### src/rtl/seg7_hex_sched.sv
// Hex-to-7-segment write scheduler: turns one 32-bit hex request into two
// display-register word writes and shares the write port with a CPU that has priority.
module seg7_hex_sched #(
  parameter int unsigned MAX_STALL = 8,
  parameter bit          INVERT    = 1'b0
) (
  input  logic        clk,
  input  logic        rst_n,
  input  logic        cpu_we,
  input  logic        cpu_A,
  input  logic [3:0]  cpu_be,
  input  logic [31:0] cpu_D,
  output logic        cpu_stall,
  input  logic        hex_valid,
  input  logic [31:0] hex_value,
  input  logic [7:0]  hex_dp,
  output logic        hex_ready,
  output logic        hex_done,
  output logic        seg_we,
  output logic        seg_A,
  output logic [3:0]  seg_be,
  output logic [31:0] seg_D
);

  typedef enum logic [1:0] {IDLE, WR0, WR1} state_t;

  localparam logic [7:0] MAX_STALL_C = MAX_STALL[7:0];

  state_t      state_q, state_d;
  logic [7:0]  stall_cnt_q, stall_cnt_d;
  logic [31:0] val_q, val_d;
  logic [7:0]  dp_q, dp_d;
  logic        done_q, done_d;
  logic [31:0] word0, word1;
  logic        fsm_win;

  function automatic logic [6:0] hex_seg(input logic [3:0] nib);
    case (nib)
      4'h0: return 7'h3F;
      4'h1: return 7'h06;
      4'h2: return 7'h5B;
      4'h3: return 7'h4F;
      4'h4: return 7'h66;
      4'h5: return 7'h6D;
      4'h6: return 7'h7D;
      4'h7: return 7'h07;
      4'h8: return 7'h7F;
      4'h9: return 7'h6F;
      4'hA: return 7'h77;
      4'hB: return 7'h7C;
      4'hC: return 7'h39;
      4'hD: return 7'h5E;
      4'hE: return 7'h79;
      default: return 7'h71;
    endcase
  endfunction

  function automatic logic [7:0] seg_byte(input logic [3:0] nib, input logic dp);
    logic [7:0] b;
    b = {dp, hex_seg(nib)};
    return INVERT ? ~b : b;
  endfunction

  // Digit 0 is the most significant nibble and lands in byte 0 of word 0.
  always_comb begin
    word0 = '0;
    word1 = '0;
    for (int i = 0; i < 4; i++) begin
      word0[8*i +: 8] = seg_byte(val_q[31-4*i -: 4], dp_q[i]);
      word1[8*i +: 8] = seg_byte(val_q[15-4*i -: 4], dp_q[i+4]);
    end
  end

  always_comb begin
    state_d     = state_q;
    stall_cnt_d = stall_cnt_q;
    val_d       = val_q;
    dp_d        = dp_q;
    done_d      = 1'b0;
    fsm_win     = 1'b0;
    hex_ready   = 1'b0;
    cpu_stall   = 1'b0;
    seg_we      = cpu_we;
    seg_A       = cpu_A;
    seg_be      = cpu_be;
    seg_D       = cpu_D;
    case (state_q)
      IDLE: begin
        hex_ready   = 1'b1;
        stall_cnt_d = '0;
        if (hex_valid) begin
          val_d   = hex_value;
          dp_d    = hex_dp;
          state_d = WR0;
        end
      end
      WR0, WR1: begin
        // The CPU keeps the port until it has preempted us MAX_STALL times in a row.
        fsm_win = !cpu_we || (stall_cnt_q >= MAX_STALL_C);
        if (fsm_win) begin
          seg_we      = 1'b1;
          seg_A       = (state_q == WR1);
          seg_be      = 4'hF;
          seg_D       = (state_q == WR1) ? word1 : word0;
          cpu_stall   = cpu_we;
          stall_cnt_d = '0;
          done_d      = (state_q == WR1);
          state_d     = (state_q == WR1) ? IDLE : WR1;
        end else if (stall_cnt_q != 8'hFF) begin
          stall_cnt_d = stall_cnt_q + 8'd1;
        end
      end
      default: state_d = IDLE;
    endcase
    if (!rst_n) begin
      seg_we    = 1'b0;
      cpu_stall = 1'b0;
      hex_ready = 1'b0;
    end
  end

  assign hex_done = done_q & rst_n;

  always_ff @(posedge clk or negedge rst_n) begin
    if (!rst_n) begin
      state_q     <= IDLE;
      stall_cnt_q <= '0;
      val_q       <= '0;
      dp_q        <= '0;
      done_q      <= 1'b0;
    end else begin
      state_q     <= state_d;
      stall_cnt_q <= stall_cnt_d;
      val_q       <= val_d;
      dp_q        <= dp_d;
      done_q      <= done_d;
    end
  end

endmodule

### config.mk
export PLATFORM = asap7
export DESIGN_NAME = seg7_hex_sched
export DESIGN_NICKNAME = d
export VERILOG_FILES = /design/src/rtl/seg7_hex_sched.sv
export SDC_FILE = /design/constraint.sdc
export NUM_CORES = 1
export LEC_CHECK = 0
export BUFFER_PORTS_ARGS = -buffer_cell BUFx3_ASAP7_75t_R
export CAP_MARGIN = 20
export CORE_MARGIN = 2.5
export CORE_UTILIZATION = 50
export CORNER = BC
export DETAILED_ROUTE_END_ITERATION = 16
export PLACE_DENSITY = 0.76
export SLEW_MARGIN = 20
export SYNTH_ARGS = -nofsm -noshare
export SYNTH_HDL_FRONTEND = slang
export SYNTH_SLANG_ARGS = --single-unit
### constraint.sdc
# times in ps, capacitances in fF
create_clock -name clk -period 420 [get_ports clk]
set_clock_uncertainty 15 [all_clocks]
set_input_delay 84 -clock clk [delete_from_list [all_inputs] [get_ports clk]]
set_output_delay 84 -clock clk [all_outputs]
set_load 2 [all_outputs]
==> results.md, run 1 <==
- Outcome: complete, no violations
- FP Rows: 41
- Max H-tree Level: 2
- M2 Usage GRT: 0.147
- Filler cell count: 705
- # port buffers: 121
- Number of buffers created by CTS: 5
- Largest net degree at the start of global routing: 60
- Share of cells above drive strength 1: 0.373
- Post-Route WL: 1650 um
- Switching Fraction: 0.451
- Final #Nets: 755
- Die X-Extent: 16.3 um
- Post-CTS Hold Fix Bufs: 0
- Vias in the first global route: 4996
- Synth unique cells: 31
- Tmin final: 389 ps
- Seq/Total Area, Yosys: 0.279
- CP arrival: 290 ps
- Setup TNS: 0 ps
- Max_cap viols: 0
- Antenna Violating Nets Remaining: 0
- DR vias: 5527
- Actual slew at the worst max-slew pin: 127 ps
- Routability cong.: 0.552
- Top-level port count: 122
- CP Launch Type: flip-flop
- First-pass GRT wire length: 2530 um
- Crit path from: state_q[0]
- Unrepaired setup endpoints after global routing: no
- R2R Path Start: state_q[0]
- Pre-CTS WS: 75.5 ps
- Combinational share of power: 0.664
- # setup viols final: 0
- Avg Synthesized Cell Area: 0.116 um2
- Leakage: 43.2 nW
- Clock power share: 0.055
- Die Height: 16.3 um
- Worst setup endpoint: seg_D[23]
- Die area: 266 um2
- Part of the power in registers: 0.281
- Yosys Warn Count: 1
- Synth top area cells: DFFASRHQNx1, AO21x1, OA211x2, NOR2x1, OR3x1
- Rel. slew slack: 0.603
- Mapped Cells: 551
- Setup bufs post-CTS: 0
- P_int: 0.973 mW
- Core ar.: 124 um2
- Routed vias/inst: 7.30
- Cell taking the most area after synthesis: DFFASRHQNx1
- GRT Total Usage: 0.0729
- Clock sinks: 47
- Placed cell count: 749
- CTS tree: built
- Synth Register Bits: 47
- Final hold violations: 0
- M3 Use GR: 0.140
- DR iter-0 viols: 202
- Post-cts resize count: 0
- Crit share post-route: 0.927
- Sw Pwr: 0.800 mW
- DP HPWL: 1270 um
- Drt drc: 0
- Worst vdd ir: 0.0117 V
- Reg2Reg Setup Slack: 174 ps
- Hold crit path type: in -> reg
- Reg2Reg Depth: 4
- Worst endpoint required time: 321 ps
- DRT Pass-1 Iters: 3
- Final hold slack: 32.2 ps
- Pins Over Slew Limit: 0
- Max Fclk: 2570 MHz
- Busiest grt layer: M2
- Layout Area Growth over Synthesis: 18.3%
- Later-pin clock latency in the skew report: 45 ps
- Avg WL per Cell: 2.18 um
- Setup WS post-layout: 30.8 ps
- # diodes: 0
- R2R Path End: val_q[9]
- Critical path class: reg -> out
- Clock slew at reported path FFs: 23 ps
- Top cell type's share of synthesized area: 0.279
- Clk buf depth: 2
- Initial Util: 0.514
- CP Max Fanout: 30
- Grt ovf: 0
- CTS Root Cell: BUFx4
- Crit. End Element: output port
- Pwr dens: 23500 mW/mm2
- M4 usage: 0.0378
- Final std cells w/o fill: 757
- Netlist Area Pre-Place: 63.9 um2
[worst max-delay path, stage by stage (launching register included)]
cell	delay (ps)
DFFASRHQNx1	72
XOR2x2	44
AND2x2	44
OA211x2	45
AO21x1	17
BUFx3	14
[per-stage QoR]
stage | cell area (um2) | util | power [mW]
global placement | 74.8 | 0.601 | 1.66
floorplan | 65.9 | - | 1.52
global route | 75.6 | 0.608 | 1.85
finish | 75.6 | 0.608 | 1.77
detailed placement | 74.8 | 0.601 | 1.68
CTS | 75.6 | 0.608 | 1.77
[sequential cells by signal (all words and copies together) (netlist names)]
| signal | flops |
|---|---|
| done_q | 1 |
| dp_q | 8 |
| state_q | 2 |
| val_q | 32 |
| stall_cnt_q | 4 |
[worst min path at each step]
stage | start | end | slack, ps | depth (start not counted)
final | hex_value[8] | val_q[8] | 32 | 2
after global routing | hex_value[8] | val_q[8] | 29 | 2
after CTS | hex_value[8] | val_q[8] | 31 | 2
after detailed placement | dp_q[7] | dp_q[7] | 38 | 2
after global placement | dp_q[7] | dp_q[7] | 38 | 2
after floorplan | dp_q[7] | dp_q[7] | 36 | 2
[Yosys cell counts]
cell type	number
AO22x1	4
AOI21x1	4
OA211x2	41
DFFASRHQNx1	47
OR4x1	26
AO221x1	1
OAI22x1	1
TIEHIx1	1
OR2x2	2
AND2x4	1
INVx1	46
INVx2	1
AND5x1	2
OR3x1	44
XOR2x2	3
AO21x1	96
BUFx3	13
NAND2x2	1
OAI21x1	6
BUFx2	37
NOR2x1	50
AND3x1	14
MAJx2	8
XNOR2x2	8
BUFx6f	4
NAND2x1	19
AO32x1	10
AND2x2	31
AOI22x1	3
AND4x1	4
OA21x2	23
[metal layers]
layer	up-vias	routed length, um	share of wire
M5	0	124	0.075
M6	0	0	0
M3	380	759	0.46
M1	2141	-	-
M2	2920	553	0.33
M4	86	215	0.13
M7	-	0	0
[layout by cell type, fill, tap and decap left out, drive strengths merged, types with 8 or more instances in the layout]
| cell | synthesis | layout |
|---|---|---|
| DFFASRHQN | 47 | 47 |
| NOR2 | 50 | 50 |
| OR4 | 26 | 26 |
| AND2 | 32 | 32 |
| NAND2 | 20 | 20 |
| XNOR2 | 8 | 8 |
| AO21 | 96 | 96 |
| INV | 47 | 50 |
| OA211 | 41 | 41 |
| TIEHI | 1 | 47 |
| BUF | 54 | 129 |
| AND3 | 14 | 14 |
| OA21 | 23 | 23 |
| AO32 | 10 | 10 |
| OR3 | 44 | 44 |
| MAJ | 8 | 8 |
[power by group through the flow]
stage | sequential, mW | combinational [mW] | clock, mW
2_1_floorplan | 0.323 | 1.20 | 0
3_3_place_gp | 0.497 | 1.16 | 0
3_5_place_dp | 0.501 | 1.17 | 0
4_1_cts | 0.496 | 1.18 | 0.100
5_1_grt | 0.511 | 1.23 | 0.105
6_report | 0.498 | 1.18 | 0.0980
[area by class of cell]
type	count	area, um2	share of cell area
clock buffers	5	0.510	0.00675
multi-input cells	402	39.5	0.523
well taps	82	2.39	0.0316
flip-flops and latches	47	17.8	0.236
inverters	47	2.07	0.0274
tie cells	47	2.06	0.0272
clock inverters	3	0.277	0.00367
repair buffers	124	10.9	0.144
[cell families after synthesis]
logic type,share of synthesized area
buffers and inverters,0.102
AO/OA/AOI/OAI,0.299
adder cells (fa/ha/maj),0.0164
flip-flops,0.279
AND/OR/NAND/NOR,0.275
XOR/XNOR,0.0276
other,0.000685
Note: power is estimated with default switching activity, not from simulation.
==> run 2: changes to the inputs <==
CORE_UTILIZATION = 60   (was 50)
CTS_CLUSTER_SIZE = 40   (was default)
PLACE_DENSITY = 0.89   (was 0.76)
SKIP_LAST_GASP = 1   (was default)
==> results.md, run 2 (same netlist as run 1, synthesis figures left out) <==
- DRT Pass-1 Iters: 4 (was 3)
- Tmin final: 385 ps (was 389 ps)
- # setup viols final: 0 (unchanged)
- Sequential Area: 17.8 um2 (unchanged)
- Later-pin clock latency in the skew report: 43 ps (was 45 ps)
- Clk buf depth: 2 (unchanged)
- Core ar.: 102 um2 (was 124 um2)
- Pins Over Slew Limit: 0 (unchanged)
- Actual slew at the worst max-slew pin: 136 ps (was 127 ps)
- Most common cell after layout, fill and taps aside: BUFx3 (unchanged)
- Final #Nets: 757 (was 755)
- Switching Fraction: 0.448 (was 0.451)
- Die area: 235 um2 (was 266 um2)
- Vias in the first global route: 4863 (was 4996)
- Die X-Extent: 15.3 um (was 16.3 um)
- FP Rows: 37 (was 41)
- Hold crit path type: in -> async (was in -> reg)
- Clock power share: 0.053 (was 0.055)
- Critical path class: reg -> out (unchanged)
- Avg WL per Cell: 2.12 um (was 2.18 um)
- CP max-delay cell: DFFASRHQNx1 (unchanged)
- Max Fclk: 2590 MHz (was 2570 MHz)
- WL M2: 539 um (was 553 um)
- Final hold slack: 23.0 ps (was 32.2 ps)
- Clock slew at reported path FFs: 33 ps (was 23 ps)
- Rel. slew slack: 0.576 (was 0.603)
- Commonest cells after routing, fill and taps aside: BUFx3, AO21x1, NOR2x1 (unchanged)
- Crit path from: state_q[0] (unchanged)
- Placed cell count: 743 (was 749)
- Combinational share of power: 0.666 (was 0.664)
- Filler cell count: 584 (was 705)
- Worst endpoint required time: 321 ps (about the same)
- Max_cap viols: 0 (unchanged)
- Pwr dens: 23500 mW/mm2 (about the same)
- Routability cong.: 0.568 (was 0.552)
- Largest net degree at the start of global routing: 38 (was 60)
- DR WL M3: 706 um (was 759 um)
- Final std cells w/o fill: 751 (was 757)
- P_int: 0.980 mW (was 0.973 mW)
- Reg2Reg Setup Slack: 160 ps (was 174 ps)
- Final hold violations: 0 (unchanged)
- Final core utilization: 0.737 (was 0.608)
- Antenna Violating Nets Remaining: 0 (unchanged)
- CTS tree: built (unchanged)
- Number of flip-flops in the largest register: 32 (unchanged)
- Post-CTS Hold Fix Bufs: 0 (unchanged)
- Worst vdd ir: 0.00845 V (was 0.0117 V)
- Clock sinks: 47 (unchanged)
- Die Height: 15.3 um (was 16.3 um)
- CP arrival: 286 ps (was 290 ps)
- Top-level port count: 122 (unchanged)
- GRT Total Usage: 0.0791 (was 0.0729)
- DR iter-0 viols: 194 (was 202)
- Reg2Reg Depth: 3 (was 4)
- Initial Util: 0.623 (was 0.514)
- # diodes: 0 (unchanged)
- Outcome: complete, no violations (unchanged)
- Routed vias/inst: 7.33 (was 7.30)
- Unrepaired setup endpoints after global routing: no (unchanged)
- Leakage: 43.4 nW (was 43.2 nW)
- Largest regs: val_q x32, dp_q x8, stall_cnt_q x4 (unchanged)
- Share of cells above drive strength 1: 0.375 (was 0.373)
- Cell area after placement: 74.8 um2 (unchanged)
- Part of the power in registers: 0.282 (was 0.281)
- Overall power: 1.78 mW (was 1.77 mW)
- Pre-CTS WS: 78.4 ps (was 75.5 ps)
- Final instance area: 75.5 um2 (was 75.6 um2)
- M4 Routed Length: 231 um (was 215 um)
- Sw Pwr: 0.796 mW (was 0.800 mW)
- Post-Route WL: 1590 um (was 1650 um)
- R2R Path Start: state_q[0] (unchanged)
- Grt ovf: 0 (unchanged)
- Worst path cell trace: XOR2x2 -> AND2x2 -> OA211x2 -> AOI21x1 -> BUFx3 (was XOR2x2 -> AND2x2 -> OA211x2 -> AO21x1 -> BUFx3)
- Setup TNS: 0 ps (unchanged)
- Layout Area Growth over Synthesis: 18.3% (about the same)
- Buf+Inv Stages, Crit Path: 1 (unchanged)
- Setup WS post-layout: 34.5 ps (was 30.8 ps)
- CP Max Fanout: 30 (unchanged)
- CTS Root Cell: BUFx2 (was BUFx4)
- R2R Path End: val_q[7] (was val_q[9])
- Largest Register: val_q (unchanged)
- Drt drc: 0 (unchanged)
- DP HPWL: 1250 um (was 1270 um)
- Worst path max stage delay: 75 ps (was 72 ps)
- CP delay by family, top: flip-flops (unchanged)
- # port buffers: 121 (unchanged)
- Number of buffers created by CTS: 5 (unchanged)
- Setup bufs post-CTS: 0 (unchanged)
- CP Launch Type: flip-flop (unchanged)
- Crit share post-route: 0.918 (was 0.927)
- DR vias: 5508 (was 5527)
- Crit. End Element: output port (unchanged)
- Multi-input logic area: 39.5 um2 (unchanged)
- Post-cts resize count: 0 (unchanged)
- First-pass GRT wire length: 2440 um (was 2530 um)
- Max H-tree Level: 2 (unchanged)
==> run 2: cell count changes in the layout (fill, tap and decap cells not counted), sizes merged <==
| cell | change |
|---|---|
| BUF | +4 |
| INV | -2 |
==> run 2: final cells by class <==
cell class              count  area share
multi-input cells         402       0.523
tie cells                  47      0.0272
flip-flops and latches     47       0.236
well taps                  74      0.0286
clock buffers               7     0.00888
repair buffers            126       0.147
clock inverters             1     0.00116
inverters                  47      0.0274
==> run 2: metal layers <==
metal | GRT usage | up-vias | part of all wire
M7 | 0 | - | 0
M5 | 0.0342 | 0 | 0.073
M2 | 0.179 | 2834 | 0.34
M1 | - | 2145 | -
M4 | 0.0353 | 92 | 0.14
M6 | 0 | 0 | 0
M3 | 0.141 | 437 | 0.44
==> run 2: worst max path at each step <==
| stage | end | slack, ps | cells past startpoint |
|---|---|---|---|
| floorplan | seg_D[27] | 125 | 5 |
| global placement | seg_D[31] | 81 | 6 |
| detailed placement | seg_D[6] | 78 | 6 |
| CTS | seg_D[6] | 37 | 5 |
| global route | seg_D[6] | 23 | 5 |
| finish | seg_D[6] | 35 | 5 |
==> run 2: power groups by stage <==
| stage | registers, mW | clock network, mW | logic, mW |
|---|---|---|---|
| floorplan | 0.323 | 0 | 1.20 |
| global placement | 0.495 | 0 | 1.16 |
| detailed placement | 0.501 | 0 | 1.18 |
| CTS | 0.496 | 0.0955 | 1.18 |
| global route | 0.511 | 0.0991 | 1.23 |
| finish | 0.500 | 0.0941 | 1.18 |
==> run 3: changes to the inputs <==
BUFFER_PORTS_ARGS = -buffer_cell BUFx2_ASAP7_75t_R   (was -buffer_cell BUFx3_ASAP7_75t_R)
==> results.md, run 3 (same netlist as run 1, synthesis figures left out) <==
- Unrepaired setup endpoints after global routing: no (unchanged)
- Worst vdd ir: 0.00912 V (was 0.00845 V)
- CTS tree: built (unchanged)
- First-pass GRT wire length: 2400 um (was 2440 um)
- Clk buf depth: 2 (unchanged)
- DR vias: 5560 (was 5508)
- Post-CTS Hold Fix Bufs: 0 (unchanged)
- Largest Register: val_q (unchanged)
- Final hold violations: 0 (unchanged)
- Die area: 235 um2 (unchanged)
- CP Launch Type: flip-flop (unchanged)
- Setup WS post-layout: 35.0 ps (was 34.5 ps)
- FP Rows: 37 (unchanged)
- Commonest cells after routing, fill and taps aside: BUFx2, AO21x1, NOR2x1 (was BUFx3, AO21x1, NOR2x1)
- Cell area after placement: 72.9 um2 (was 74.8 um2)
- Max Fclk: 2600 MHz (was 2590 MHz)
- Final std cells w/o fill: 750 (was 751)
- Initial Util: 0.623 (unchanged)
- Avg WL per Cell: 2.11 um (was 2.12 um)
- Clock slew at reported path FFs: 33 ps (about the same)
- R2R Path End: val_q[13] (was val_q[7])
- Top-level port count: 122 (unchanged)
- Vias in the first global route: 4781 (was 4863)
- Rel. slew slack: 0.627 (was 0.576)
- Routability cong.: 0.575 (was 0.568)
- Later-pin clock latency in the skew report: 42 ps (was 43 ps)
- Clock sinks: 47 (unchanged)
- Drt drc: 0 (unchanged)
- Most common cell after layout, fill and taps aside: BUFx2 (was BUFx3)
- Crit share post-route: 0.917 (was 0.918)
- Pins Over Slew Limit: 0 (unchanged)
- Max H-tree Level: 2 (unchanged)
- Placed cell count: 743 (unchanged)
- R2R Path Start: state_q[0] (unchanged)
- Antenna Violating Nets Remaining: 0 (unchanged)
- Number of flip-flops in the largest register: 32 (unchanged)
- GRT Total Usage: 0.0779 (was 0.0791)
- # port buffers: 121 (unchanged)
- Largest net degree at the start of global routing: 50 (was 38)
- Critical path class: reg -> out (unchanged)
- # diodes: 0 (unchanged)
- Worst endpoint required time: 321 ps (about the same)
- Crit. End Element: output port (unchanged)
- Grt ovf: 0 (unchanged)
- Final instance area: 73.5 um2 (was 75.5 um2)
- Die Height: 15.3 um (unchanged)
- Max_cap viols: 0 (unchanged)
- CP Max Fanout: 30 (unchanged)
- Setup bufs post-CTS: 0 (unchanged)
- DP HPWL: 1240 um (was 1250 um)
- Layout Area Growth over Synthesis: 15.0% (was 18.3%)
- Overall power: 1.72 mW (was 1.78 mW)
- DR iter-0 viols: 253 (was 194)
- Filler cell count: 591 (was 584)
- Pwr dens: 23400 mW/mm2 (was 23500 mW/mm2)
- Final #Nets: 757 (unchanged)
- Routed vias/inst: 7.41 (was 7.33)
- Pre-CTS WS: 75.4 ps (was 78.4 ps)
- Tmin final: 385 ps (about the same)
- Largest regs: val_q x32, dp_q x8, stall_cnt_q x4 (unchanged)
- CP arrival: 286 ps (about the same)
- CTS Root Cell: BUFx2 (unchanged)
- Reg2Reg Setup Slack: 173 ps (was 160 ps)
- Outcome: complete, no violations (unchanged)
- Hold crit path type: in -> async (unchanged)
- Setup TNS: 0 ps (unchanged)
- # setup viols final: 0 (unchanged)
- Actual slew at the worst max-slew pin: 119 ps (was 136 ps)
- Post-Route WL: 1580 um (was 1590 um)
- Post-cts resize count: 0 (unchanged)
- DRT Pass-1 Iters: 4 (unchanged)
- Share of cells above drive strength 1: 0.374 (was 0.375)
- Leakage: 40.4 nW (was 43.4 nW)
- Number of buffers created by CTS: 5 (unchanged)
- Reg2Reg Depth: 4 (was 3)
- Core ar.: 102 um2 (unchanged)
- Die X-Extent: 15.3 um (unchanged)
- Crit path from: state_q[0] (unchanged)
==> run 3: cell count changes in the layout (fill, tap and decap cells not counted) <==
cell / before / now
BUFx2: 6 / 126
BUFx3: 124 / 4
BUFx12: 1 / 0
BUFx6f: 2 / 1
INVx3: 0 / 1
==> run 3: power by group <==
group | leakage, nW | internal, mW | switching, mW
Combinational | 34.7 | 0.635 | 0.507
Clock | 0.332 | 0.0194 | 0.0570
Sequential | 5.32 | 0.273 | 0.227
==> run 3: area by class of cell <==
type | count | area, um2 | area share
multi-input combinational | 402 | 39.5 | 0.538
sequential | 47 | 17.8 | 0.243
timing repair buffer | 126 | 9.32 | 0.127
tap | 74 | 2.16 | 0.0294
inverter | 47 | 2.07 | 0.0282
tie | 47 | 2.06 | 0.0280
clock buffer | 5 | 0.365 | 0.00496
clock inverter | 2 | 0.160 | 0.00218
==> run 3: per-stage QoR <==
| step | hold WS, ps | utilization |
|---|---|---|
| global route | 31.9 | 0.717 |
| CTS | 34.2 | 0.717 |
| floorplan | 36.3 | - |
| detailed placement | 38.1 | 0.712 |
| global placement | 37.6 | 0.712 |
| finish | 33.8 | 0.717 |
==> run 3: per-layer routing <==
layer,up-vias,global-route usage,wire (um)
M4,85,0.0362,230
M6,0,0,0
M7,-,0,0
M3,437,0.144,705
M1,2144,-,-
M5,0,0.0292,102
M2,2894,0.173,545
==> run 3: worst max path at each step <==
stage | endpoint | slack [ps] | depth (start not counted)
2_1_floorplan | seg_D[27] | 125 | 5
3_3_place_gp | seg_D[31] | 78 | 6
3_5_place_dp | seg_D[6] | 75 | 6
4_1_cts | seg_D[6] | 38 | 5
5_1_grt | seg_D[6] | 25 | 5
6_report | seg_D[6] | 35 | 5
==> run 3: worst max-delay path, stage by stage (launching register included) <==
cell	delay (ps)
DFFASRHQNx1	75
XOR2x2	44
AND2x2	44
OA211x2	47
AOI21x1	9
BUFx2	18
